### src/rtl/aes_inv_subbytes_seq.sv
// rtl/aes_inv_subbytes_seq.sv - sequential composite-field InvSubBytes engine, LANES bytes per cycle
// Optional lane pipeline register after the GF(2^4) inversion: define INV_SBOX_PIPE_EN.
module aes_inv_subbytes_seq #(
  parameter int LANES = 4,
  parameter int GRP_W = 2
) (
  input  logic         clk,
  input  logic         rst,
  input  logic [127:0] in_state,
  input  logic         in_valid,
  output logic         in_ready,
  output logic [127:0] out_state,
  output logic         out_valid,
  input  logic         out_ready,
  output logic         busy
);
  localparam int NG = 16 / LANES;
  localparam logic [GRP_W-1:0] LAST_GRP = GRP_W'(NG - 1);
  // y^2 + y + LAMBDA is irreducible over GF(16) = GF(2)[w]/(w^4 + w + 1)
  localparam logic [3:0] LAMBDA = 4'hC;

  function automatic logic [3:0] gf16_mul(input logic [3:0] a, input logic [3:0] b);
    logic [3:0] p;
    logic [3:0] t;
    p = '0;
    t = a;
    for (int i = 0; i < 4; i++) begin
      if (b[i]) p = p ^ t;
      t = {t[2:0], 1'b0} ^ (t[3] ? 4'h3 : 4'h0);
    end
    return p;
  endfunction

  // a^14 == a^-1 in GF(16), and maps 0 to 0
  function automatic logic [3:0] gf16_inv(input logic [3:0] a);
    logic [3:0] a2;
    logic [3:0] a4;
    logic [3:0] a8;
    a2 = gf16_mul(a, a);
    a4 = gf16_mul(a2, a2);
    a8 = gf16_mul(a4, a4);
    return gf16_mul(gf16_mul(a2, a4), a8);
  endfunction

  function automatic logic [7:0] gf256c_mul(input logic [7:0] a, input logic [7:0] b);
    logic [3:0] hh;
    hh = gf16_mul(a[7:4], b[7:4]);
    return {hh ^ gf16_mul(a[7:4], b[3:0]) ^ gf16_mul(a[3:0], b[7:4]),
            gf16_mul(hh, LAMBDA) ^ gf16_mul(a[3:0], b[3:0])};
  endfunction

  function automatic logic [7:0] lin_map(input logic [63:0] m, input logic [7:0] v);
    logic [7:0] r;
    r = '0;
    for (int i = 0; i < 8; i++)
      if (v[i]) r = r ^ m[8*i +: 8];
    return r;
  endfunction

  // Isomorphism columns are r^0..r^7 for a composite-field root r of x^8+x^4+x^3+x+1
  function automatic logic [63:0] find_iso();
    logic [63:0] cols;
    logic [71:0] pw;
    logic        found;
    cols  = '0;
    pw    = '0;
    found = 1'b0;
    for (int c = 2; c < 256; c++) begin
      if (!found) begin
        pw[7:0] = 8'h01;
        for (int i = 1; i < 9; i++)
          pw[8*i +: 8] = gf256c_mul(pw[8*(i-1) +: 8], 8'(c));
        if (pw[71:64] == (pw[39:32] ^ pw[31:24] ^ pw[15:8] ^ pw[7:0])) begin
          cols  = pw[63:0];
          found = 1'b1;
        end
      end
    end
    return cols;
  endfunction

  function automatic logic [63:0] invert_map(input logic [63:0] m);
    logic [63:0] cols;
    logic [7:0]  t;
    cols = '0;
    for (int a = 1; a < 256; a++) begin
      t = lin_map(m, 8'(a));
      for (int j = 0; j < 8; j++)
        if (t == 8'(1 << j)) cols[8*j +: 8] = 8'(a);
    end
    return cols;
  endfunction

  localparam logic [63:0] ISO     = find_iso();
  localparam logic [63:0] ISO_INV = invert_map(ISO);

  // Inverse affine, map into GF((2^4)^2), invert the norm; returns {ah, al, d^-1}
  function automatic logic [11:0] lane_front(input logic [7:0] b);
    logic [7:0] a;
    logic [7:0] c;
    logic [3:0] d;
    a = {b[6:0], b[7]} ^ {b[4:0], b[7:5]} ^ {b[1:0], b[7:2]} ^ 8'h05;
    c = lin_map(ISO, a);
    d = gf16_mul(gf16_mul(c[7:4], c[7:4]), LAMBDA) ^ gf16_mul(c[7:4], c[3:0]) ^
        gf16_mul(c[3:0], c[3:0]);
    return {c, gf16_inv(d)};
  endfunction

  function automatic logic [7:0] lane_back(input logic [11:0] x);
    logic [3:0] bh;
    logic [3:0] bl;
    bh = gf16_mul(x[11:8], x[3:0]);
    bl = gf16_mul(x[11:8] ^ x[7:4], x[3:0]);
    return lin_map(ISO_INV, {bh, bl});
  endfunction

  typedef enum logic [1:0] {IDLE, RUN, DONE} state_t;

  state_t                 state;
  logic [GRP_W-1:0]       cnt;
  logic [GRP_W-1:0]       wr_grp;
  logic [15:0][7:0]       work;
  logic [LANES-1:0][7:0]  lane_in;
  logic [LANES-1:0][7:0]  lane_res;
  logic [LANES-1:0][3:0]  rd_idx;
  logic [LANES-1:0][3:0]  wr_idx;

`ifdef INV_SBOX_PIPE_EN
  logic [LANES-1:0][11:0] lane_mid;
  logic [LANES-1:0][11:0] pipe_mid;
  logic                   pipe_vld;
  logic                   issue_done;
  logic [GRP_W-1:0]       pipe_grp;
  assign wr_grp = pipe_grp;
`else
  assign wr_grp = cnt;
`endif

  // Byte 0 lives in work[15], so group g lane l is work[15 - LANES*g - l]
  always_comb begin
    for (int l = 0; l < LANES; l++) begin
      rd_idx[l]  = 4'(15 - LANES * int'(cnt) - l);
      wr_idx[l]  = 4'(15 - LANES * int'(wr_grp) - l);
      lane_in[l] = work[rd_idx[l]];
`ifdef INV_SBOX_PIPE_EN
      lane_mid[l] = lane_front(lane_in[l]);
      lane_res[l] = lane_back(pipe_mid[l]);
`else
      lane_res[l] = lane_back(lane_front(lane_in[l]));
`endif
    end
  end

  assign out_state = out_valid ? work : '0;

  always_ff @(posedge clk or posedge rst) begin
    if (rst) begin
      state     <= IDLE;
      cnt       <= '0;
      work      <= '0;
      in_ready  <= 1'b1;
      out_valid <= 1'b0;
      busy      <= 1'b0;
`ifdef INV_SBOX_PIPE_EN
      pipe_mid   <= '0;
      pipe_vld   <= 1'b0;
      issue_done <= 1'b0;
      pipe_grp   <= '0;
`endif
    end else begin
      case (state)
        IDLE: begin
          if (in_valid) begin
            work     <= in_state;
            cnt      <= '0;
            state    <= RUN;
            in_ready <= 1'b0;
            busy     <= 1'b1;
`ifdef INV_SBOX_PIPE_EN
            pipe_vld   <= 1'b0;
            issue_done <= 1'b0;
`endif
          end
        end
        RUN: begin
`ifdef INV_SBOX_PIPE_EN
          pipe_mid <= lane_mid;
          pipe_grp <= cnt;
          pipe_vld <= !issue_done;
          if (!issue_done) begin
            if (cnt == LAST_GRP) issue_done <= 1'b1;
            else cnt <= cnt + 1'b1;
          end
          if (pipe_vld) begin
            for (int l = 0; l < LANES; l++) work[wr_idx[l]] <= lane_res[l];
            if (pipe_grp == LAST_GRP) begin
              state     <= DONE;
              out_valid <= 1'b1;
            end
          end
`else
          for (int l = 0; l < LANES; l++) work[wr_idx[l]] <= lane_res[l];
          if (cnt == LAST_GRP) begin
            state     <= DONE;
            out_valid <= 1'b1;
          end else begin
            cnt <= cnt + 1'b1;
          end
`endif
        end
        DONE: begin
          if (out_ready) begin
            state     <= IDLE;
            out_valid <= 1'b0;
            busy      <= 1'b0;
            in_ready  <= 1'b1;
          end
        end
        default: state <= IDLE;
      endcase
    end
  end
endmodule
### config.mk
export PLATFORM = ihp-sg13g2
export DESIGN_NAME = aes_inv_subbytes_seq
export DESIGN_NICKNAME = d
export VERILOG_FILES = /design/src/rtl/aes_inv_subbytes_seq.sv
export SDC_FILE = /design/constraint.sdc
export NUM_CORES = 1
export LEC_CHECK = 0
export BUFFER_PORTS_ARGS = -buffer_cell sg13g2_buf_2
export CAP_MARGIN = 20
export CORE_UTILIZATION = 60
export CTS_BUF_LIST = sg13g2_buf_8
export CTS_CLUSTER_DIAMETER = 60
export DETAILED_ROUTE_END_ITERATION = 8
export PLACE_DENSITY_LB_ADDON = 0.1
export SYNTH_ARGS = -nofsm -noshare
export SYNTH_HDL_FRONTEND = slang
export SYNTH_SLANG_ARGS = --single-unit
### constraint.sdc
create_clock -name clk -period 7.15 [get_ports clk]
set_input_delay 1.43 -clock clk [delete_from_list [all_inputs] [get_ports clk]]
set_output_delay 1.43 -clock clk [all_outputs]
set_load 0.005 [all_outputs]
==> results.py, run 1 <==
metrics = {
    "critical_path": {
        "r2r_slack_ps": 1880,
        "endpoint_kind": "flop",
        "cp.arrival_ps": 5430,
        "path_class": "reg2reg",
        "critPathLaunchType": "flop",
        "crit_fanout": 8,
        "critPathRequiredTime_ps": 7310,
    },
    "sta": {
        "clock_skew_ps": 16.8,
        "relSlewSlack_pct": 69.5,
        "grt_setup_unrepaired": "no",
        "finalSetupViolCount": 0,
        "worst_pin_slew_ps": 765,
        "min_period_over_period_pct": 73.7,
        "report.final.slew_viol_count": 0,
        "finalSetupTns_ps": 0,
        "period_minus_slack_ps": 5270,
        "drv_fanout": 1,
        "max_clock_freq_mhz": 190,
        "hold_viol_final": 0,
    },
    "global_routing": {
        "antenna_found_initial": 0,
        "grt_pass1_vias": 20243,
        "grt_first_pass_wirelength_um": 144000,
        "grt_start_max_net_pins": 17,
        "grt_overflow": 0,
        "grt_usage_pct": 16.5,
    },
    "drt": {
        "via_per_inst": 7.47,
        "vias": 21736,
        "metal2_length_um": 43200,
        "drt_first_pass_iters": 5,
        "wirelength_um": 94900,
        "metal3_length_um": 41800,
        "ant_nets": 0,
        "routed.top_layer": "Metal5",
        "dr_wl_metal4_um": 8870,
        "drc_errors": 0,
        "first_iter_violations": 2449,
        "wire_per_inst_um": 32.6,
    },
    "yosys": {
        "netlist_area_um2": 32900,
        "yosys-top-cells-area": "dfrbpq_1, xnor2_1, o21ai_1",
        "yosysMostFrequentCell": "o21ai_1",
        "synth_cells": 2645,
        "synth_top_cell_by_area": "dfrbpq_1",
        "yosys.area.top_type_share_pct": 20.1,
        "yosys-top-cells-count": "o21ai_1, nand2_1, xnor2_1",
        "synthesis.nets": 2777,
        "ys.flop_type": "dfrbpq_1",
        "yosys_warnings": 1,
        "synth_area_per_cell_um2": 12.4,
        "ys_seq_area_share_pct": 20.1,
        "synth_cell_types": 34,
        "ys_ff_latch": 135,
    },
    "clock_tree": {
        "clockBufferDepth": 3,
        "cts_hold_buffers": 0,
        "clk_latency_ps": 310,
        "cts_tree": "built",
        "clock-sinks": 135,
        "postCtsSetupRepairBufs": 0,
        "path_clk_slew_ps": 30,
        "clockRootBuffer": "buf_8",
        "numCtsBuffers": 49,
        "htree_levels": 5,
        "cts_resized": 0,
    },
    "worst_hold_path": {
        "hold_class": "reg2reg",
    },
    "floorplan": {
        "die_w_um": 269,
        "die-area_um2": 72400,
        "io_pins": 263,
        "start_util_pct": 61.0,
        "die_height_um": 269,
        "rows": 61,
        "core_area_um2": 53900,
        "well_tap_count": 0,
    },
    "cells_and_area": {
        "area_delta_synth_final_pct": 7.91,
        "final_nets": 3036,
        "diodes": 0,
        "layout.cells.non_filler": 2909,
        "fillers": 2951,
        "fin_util_pct": 65.8,
        "drive_gt1_share_pct": 10.9,
    },
    "place": {
        "placed_cells": 2853,
        "port_buffers": 262,
        "hpwl_um": 76400,
        "gp_congestion": 0.609,
    },
    "run_status": {
        "status": "complete, but fails checks",
        "violations": "max-fanout violations",
    },
    "run": {
        "drv_cap": 0,
    },
}
-- kinds of logic after synthesis --
logic type | Yosys count | share of synthesized area, %
DFF | 135 | 20.1
xor gates and xnor gates | 303 | 13.4
buffers and inverters | 395 | 10.4
and+or+nand+nor | 959 | 25.3
muxes | 85 | 6.82
AOI/OAI and AO/OA | 768 | 24.1
-- registers in the layout (all words and copies together), names as in the netlist --
register and count:
in_ready 1, busy 1, out_valid 1, work 128, state 2, cnt 2
-- cells in the final DEF (no fill, tap or decap), types with 17 or more instances in the layout --
cell type / instances
a21o_1: 40
a21oi_1: 149
a221oi_1: 79
a22oi_1: 200
and2_1: 146
buf_1: 316
buf_2: 262
buf_8: 49
dfrbpq_1: 135
inv_1: 32
mux2_1: 50
mux4_1: 35
nand2_1: 241
nand2b_1: 29
nand3_1: 107
nand4_1: 47
nor2_1: 179
nor2b_1: 20
nor3_1: 92
nor4_1: 27
o21ai_1: 298
or2_1: 17
xnor2_1: 223
xor2_1: 80
-- cell type report --
type / instances / area [um2] / area share, %
Multi-Input combinational cell: 2115 / 22900 / 64.4
Timing Repair Buffer: 578 / 4670 / 13.2
Clock buffer: 49 / 1160 / 3.26
Sequential cell: 135 / 6610 / 18.6
Clock inverter: 7 / 38.1 / 0.107
Inverter: 25 / 136 / 0.384
-- per-stage QoR --
step                hold slack, ps  setup slack, ps  area [um2]
CTS                            314             2030       35500
finish                         325             1880       35500
detailed placement             300             2060       34300
global route                   345             1560       35500
global placement               300             2140       34300
floorplan                      285             3210       32900
-- critical path, stage by stage (launching register included) --
cell	delay, ps
dfrbpq_1	260
buf_1	260
buf_1	340
mux4_1	390
xnor2_1	360
buf_1	290
xnor2_1	330
nor3_1	160
a221oi_1	60
o21ai_1	300
xnor2_1	370
buf_1	220
nor3_1	460
a221oi_1	200
and4_1	140
a221oi_1	180
xor2_1	230
xnor2_1	190
xnor2_1	130
inv_1	120
o21ai_1	130
-- path summary, 6_finish.rpt --
path / startpoint / endpoint / depth (start not counted)
setup / recovery: cnt[0] / work[12] / 20
hold / removal: state[1] / state[0] / 1
setup reg to reg: cnt[0] / work[12] / 20
hold reg to reg: state[1] / state[0] / 1
max in group asynchronous: rst / work[125] / 7
min in group asynchronous: rst / work[48] / 2
-- metal layers --
metal / vias up / global-route usage (%)
Metal1: 9999 / -
Metal3: 1534 / 26.3
Metal2: 10105 / 40.2
Metal5: - / 0.309
Metal4: 98 / 0.800
Power of run 1 is not shown: default switching activity piles up to over one toggle a cycle in this logic, so the estimate is an artifact.
==> inputs of run 2 (changes only) <==
==> constraint.sdc (replaced) <==
create_clock -name clk -period 5.2 [get_ports clk]
set_input_delay 1.04 -clock clk [delete_from_list [all_inputs] [get_ports clk]]
set_output_delay 1.04 -clock clk [all_outputs]
set_load 0.005 [all_outputs]
==> run 2 against run 1 <==
Against the previous run:
- the flow still finishes with violations (max-fanout violations)
- die area stayed put
- core utilization is 0.49 points higher
- hold slack better by 7.6 ps
- flip-flop and latch count stayed put
- final cell count is 1.0% higher
- clock skew is 3.7 ps lower
- setup slack worse by 1600 ps
- register-to-register slack worse by 1600 ps
- non-clock buffer count is 30 higher
- global-route usage is 0.43 points higher
- count of clock-buffer cells in the layout stayed put
==> results.py, run 2 (synthesis results as in run 1) <==
metrics = {
    "sta": {
        "grt_setup_unrepaired": "no",
        "relSlewSlack_pct": 76.5,
        "max_clock_freq_mhz": 203,
        "hold_viol_final": 0,
        "worst_pin_slew_ps": 588,
        "finalSetupTns_ps": 0,
        "min_period_over_period_pct": 94.6,
        "period_minus_slack_ps": 4920,
        "report.final.slew_viol_count": 0,
        "drv_fanout": 1,
        "finalSetupViolCount": 0,
        "clock_skew_ps": 13.0,
    },
    "global_routing": {
        "grt_pass1_vias": 20522,
        "grt_first_pass_wirelength_um": 147000,
        "grt_usage_pct": 17.0,
        "antenna_found_initial": 0,
        "grt_start_max_net_pins": 17,
        "grt_overflow": 0,
    },
    "cells_and_area": {
        "multiInputGateArea_um2": 22900,
        "final_cell_mix": "buf_1, o21ai_1, buf_2, nand2_1, xnor2_1",
        "final_common_cell": "buf_1",
        "fillers": 2865,
        "fin_area_um2": 35700,
        "area_delta_synth_final_pct": 8.72,
        "regMostFlops": "work",
        "largest_register_ff_count": 128,
        "drive_gt1_share_pct": 11.4,
        "diodes": 0,
        "regArea_um2": 6610,
        "final_nets": 3066,
        "reg_top3": "work: 128 flops, cnt: 2 flops, state: 2 flops",
    },
    "critical_path": {
        "cp_slowest_cell": "mux4_1",
        "crit_family": "XOR/XNOR gates",
        "r2r_cells": 20,
        "cp.arrival_ps": 5090,
        "cpPeakStageDelay_ps": 400,
        "critPathRequiredTime_ps": 5370,
        "crit_fanout": 8,
        "crit_top_cell": "xnor2_1",
        "path_buf_inv": 5,
        "endpoint_kind": "flop",
        "path_class": "reg2reg",
        "crit_chain": "buf_1 > buf_1 > mux4_1 > xnor2_1 > xnor2_1 > buf_1 > xnor2_1 > mux2_1 > xnor2_1 > buf_1 > buf_1 > nor2_1 > a22oi_1 > a221oi_1 > a21oi_1 > xnor2_1 > xor2_1 > xnor2_1 > xnor2_1 > o21ai_1",
        "critPathLaunchType": "flop",
        "worst-path-stages": 20,
    },
    "floorplan": {
        "io_pins": 263,
        "die_w_um": 269,
        "start_util_pct": 61.0,
        "rows": 61,
        "well_tap_count": 0,
        "die_height_um": 269,
        "die-area_um2": 72400,
        "core_area_um2": 53900,
    },
    "worst_hold_path": {
        "hold_class": "reg2reg",
        "holdPathStages": 2,
    },
    "clock_tree": {
        "clockBufferDepth": 3,
        "cts_tree": "built",
        "cts_resized": 0,
        "clk_latency_ps": 310,
        "numCtsBuffers": 49,
        "postCtsSetupRepairBufs": 0,
        "cts_hold_buffers": 0,
        "htree_levels": 5,
        "clockRootBuffer": "buf_8",
        "clock-sinks": 135,
        "path_clk_slew_ps": 30,
    },
    "drt": {
        "drc_errors": 0,
        "vias": 21741,
        "wire_per_inst_um": 33.0,
        "first_iter_violations": 2335,
        "via_per_inst": 7.40,
        "wirelength_um": 97000,
        "ant_nets": 0,
        "drt_first_pass_iters": 7,
    },
    "place": {
        "place_area_um2": 34500,
        "port_buffers": 262,
        "hpwl_um": 77300,
        "gp_congestion": 0.604,
    },
    "run_status": {
        "violations": "max-fanout violations",
        "status": "complete, but fails checks",
    },
    "run": {
        "drv_cap": 0,
    },
}
run 2: changes by cell type in the layout (fill, tap and decap cells not counted), sizes merged:
| cell | change |
|---|---|
| buf | +30 |
run 2: layer usage:
layer | track usage, % | up-vias | wire [um]
Metal5 | 0.114 | - | 608
Metal4 | 1.51 | 80 | 8970
Metal3 | 27.6 | 1421 | 44200
Metal2 | 39.9 | 10184 | 43200
Metal1 | - | 10056 | -
run 2: through the flow:
step	instances	utilization (%)	setup WS, ps	hold slack [ps]
final	2939	66.3	279	333
after global routing	2939	66.3	11.7	341
after CTS	2935	66.2	395	332
after detailed placement	2879	64.0	433	320
after global placement	2879	64.0	506	313
after floorplan	2645	-	1650	285
run 2: worst register-to-register path: cells and delay by family, from the launching register on:
| kind | cells | stage delay [ps] |
|---|---|---|
| buffers and inverters | 5 | 1070 |
| AO/OA/AOI/OAI | 4 | 430 |
| XOR/XNOR | 8 | 2300 |
| flip-flops | 1 | 230 |
| AND/OR/NAND/NOR | 1 | 90 |
| multiplexers | 2 | 670 |
run 2: final timing paths:
path	from	end	slack, ps
setup / recovery	cnt[0]	work[0]	280
hold / removal	busy	busy	330
setup reg to reg	cnt[0]	work[0]	280
hold reg to reg	busy	busy	330
max in group asynchronous	rst	work[57]	2980
min in group asynchronous	rst	work[101]	1080
run 2: area by class of cell:
| cell class | count | share of cell area, % |
|---|---|---|
| Timing Repair Buffer | 608 | 13.8 |
| Inverter | 25 | 0.381 |
| Multi-Input combinational cell | 2115 | 64.0 |
| Sequential cell | 135 | 18.5 |
| Clock inverter | 7 | 0.107 |
| Clock buffer | 49 | 3.23 |
Power of run 2 is left out for the same reason.
==> inputs of run 3 (changes only) <==
--- a/config.mk
+++ b/config.mk
@@ -7,7 +7,8 @@
 export LEC_CHECK = 0
 export BUFFER_PORTS_ARGS = -buffer_cell sg13g2_buf_2
 export CAP_MARGIN = 20
-export CORE_UTILIZATION = 60
+export CORE_ASPECT_RATIO = 0.6
+export CORE_UTILIZATION = 50
 export CTS_BUF_LIST = sg13g2_buf_8
 export CTS_CLUSTER_DIAMETER = 60
 export DETAILED_ROUTE_END_ITERATION = 8
==> run 3 against run 2 <==
Against the previous run:
- via count fell by 1.9%
- largest cell class unchanged
- hold slack got worse by 36 ps
- final cell count up 1.2%
- core utilization decreased by 11 points
- the run still ends with max-fanout violations unresolved
- critical path depth down 2
==> results.py, run 3 (synthesis results as in run 1) <==
metrics = {
    "sta": {
        "hold_viol_final": 0,
        "min_period_over_period_pct": 94.0,
        "relSlewSlack_pct": 63.7,
        "drv_fanout": 1,
        "max_clock_freq_mhz": 205,
        "report.final.slew_viol_count": 0,
        "period_minus_slack_ps": 4890,
        "finalSetupTns_ps": 0,
        "clock_skew_ps": 8.26,
        "worst_pin_slew_ps": 909,
        "grt_setup_unrepaired": "no",
        "finalSetupViolCount": 0,
    },
    "drt": {
        "via_per_inst": 7.17,
        "ant_nets": 0,
        "vias": 21328,
        "wire_per_inst_um": 34.4,
        "drc_errors": 0,
        "drt_first_pass_iters": 5,
        "wirelength_um": 102000,
        "first_iter_violations": 1982,
    },
    "cells_and_area": {
        "drive_gt1_share_pct": 11.4,
        "regMostFlops": "work",
        "final_nets": 3101,
        "final_common_cell": "buf_1",
        "diodes": 0,
        "area_delta_synth_final_pct": 9.57,
        "fin_area_um2": 36000,
        "largest_register_ff_count": 128,
        "reg_top3": "work: 128 flops, cnt: 2 flops, state: 2 flops",
        "final_cell_mix": "buf_1, o21ai_1, buf_2, nand2_1, xnor2_1",
        "fillers": 3874,
    },
    "critical_path": {
        "crit_chain": "buf_2 > mux4_1 > xnor2_1 > xnor2_1 > xnor2_1 > mux2_1 > a221oi_1 > xor2_1 > buf_1 > nor2_1 > a221oi_1 > nor2_1 > mux2_1 > a221oi_1 > xnor2_1 > xnor2_1 > xnor2_1 > o21ai_1",
        "cp.arrival_ps": 5070,
        "crit_fanout": 8,
        "r2r-start": "cnt[1]",
        "cp_slowest_cell": "mux4_1",
        "timing.rr.end": "work[110]",
        "r2r_slack_ps": 310,
        "critPathRequiredTime_ps": 5380,
        "critPathLaunchType": "flop",
        "cpPeakStageDelay_ps": 420,
        "r2r_cells": 18,
        "endpoint_kind": "flop",
        "crit_top_cell": "xnor2_1",
        "path_class": "reg2reg",
    },
    "worst_hold_path": {
        "hold_start": "state[1]",
        "holdPathEnd": "state[0]",
        "holdPathStages": 1,
        "hold_class": "reg2reg",
    },
    "run": {
        "drv_cap": 0,
    },
    "floorplan": {
        "well_tap_count": 0,
        "core_area_um2": 65000,
        "rows": 52,
        "die-area_um2": 85500,
        "start_util_pct": 50.6,
        "die_w_um": 366,
        "die_height_um": 234,
        "io_pins": 263,
    },
    "global_routing": {
        "grt_overflow": 0,
        "grt_pass1_vias": 21063,
        "grt_start_max_net_pins": 17,
        "metal4_usage_pct": 0.390,
        "grt_usage_pct": 15.0,
        "top_usage_layer": "Metal2",
        "gr-usage-metal2_pct": 30.6,
        "use_metal3_pct": 28.6,
        "grt_first_pass_wirelength_um": 152000,
        "antenna_found_initial": 1,
    },
    "clock_tree": {
        "clockBufferDepth": 3,
        "htree_levels": 5,
        "numCtsBuffers": 49,
        "cts_tree": "built",
        "path_clk_slew_ps": 30,
        "clockRootBuffer": "buf_8",
        "clock-sinks": 135,
        "cts_hold_buffers": 0,
        "cts_resized": 0,
        "clk_latency_ps": 320,
    },
    "run_status": {
        "violations": "max-fanout violations",
        "status": "complete, but fails checks",
    },
    "place": {
        "hpwl_um": 84000,
        "port_buffers": 262,
        "place_area_um2": 34700,
        "gp_congestion": 0.606,
    },
}
## run 3: what timing repair did
| action | CTS | global route |
|---|---|---|
| setup endpoints to repair | 0 | 6 |
| setup buffers | 0 | 9 |
| hold endpoints to repair | 0 | 0 |
## run 3: through the flow
stage	worst slack [ps]	utilization (%)	hold WS (ps)	std cells
5_1_grt	9.06	55.4	309	2974
3_3_place_gp	434	53.4	290	2909
4_1_cts	303	55.3	297	2965
2_1_floorplan	1650	-	285	2645
6_report	310	55.4	296	2974
3_5_place_dp	318	53.4	289	2909
## run 3: layout make-up
type / instances / area (um2) / share of cell area (%)
clock buffers: 49 / 1160 / 3.21
flip-flops and latches: 135 / 6610 / 18.4
clock inverters: 7 / 38.1 / 0.106
multi-input cells: 2115 / 22900 / 63.5
inverters: 25 / 136 / 0.378
repair buffers: 643 / 5220 / 14.5
## run 3: worst max-delay path, delay by kind of cell (launching register included)
family	cells	cell delay, ps
xor gates and xnor gates	7	2120
AOI/OAI and AO/OA	4	870
muxes	3	730
buffers and inverters	2	460
DFF	1	300
and+or+nand+nor	2	260
## run 3: how the worst max path moves through the flow
stage	startpoint	to	slack (ps)	depth (start not counted)
2_1_floorplan	rst	busy	1650	1
3_3_place_gp	cnt[0]	work[14]	430	20
3_5_place_dp	cnt[0]	work[78]	320	20
4_1_cts	cnt[0]	work[110]	300	20
5_1_grt	cnt[1]	work[78]	9	18
6_report	cnt[1]	work[110]	310	18
## run 3: routing by layer
metal | up-vias | routed length, um
Metal4 | 117 | 5510
Metal3 | 1043 | 52200
Metal2 | 10054 | 43300
Metal1 | 10114 | -
Metal5 | - | 1330
Power of run 3 is left out for the same reason.
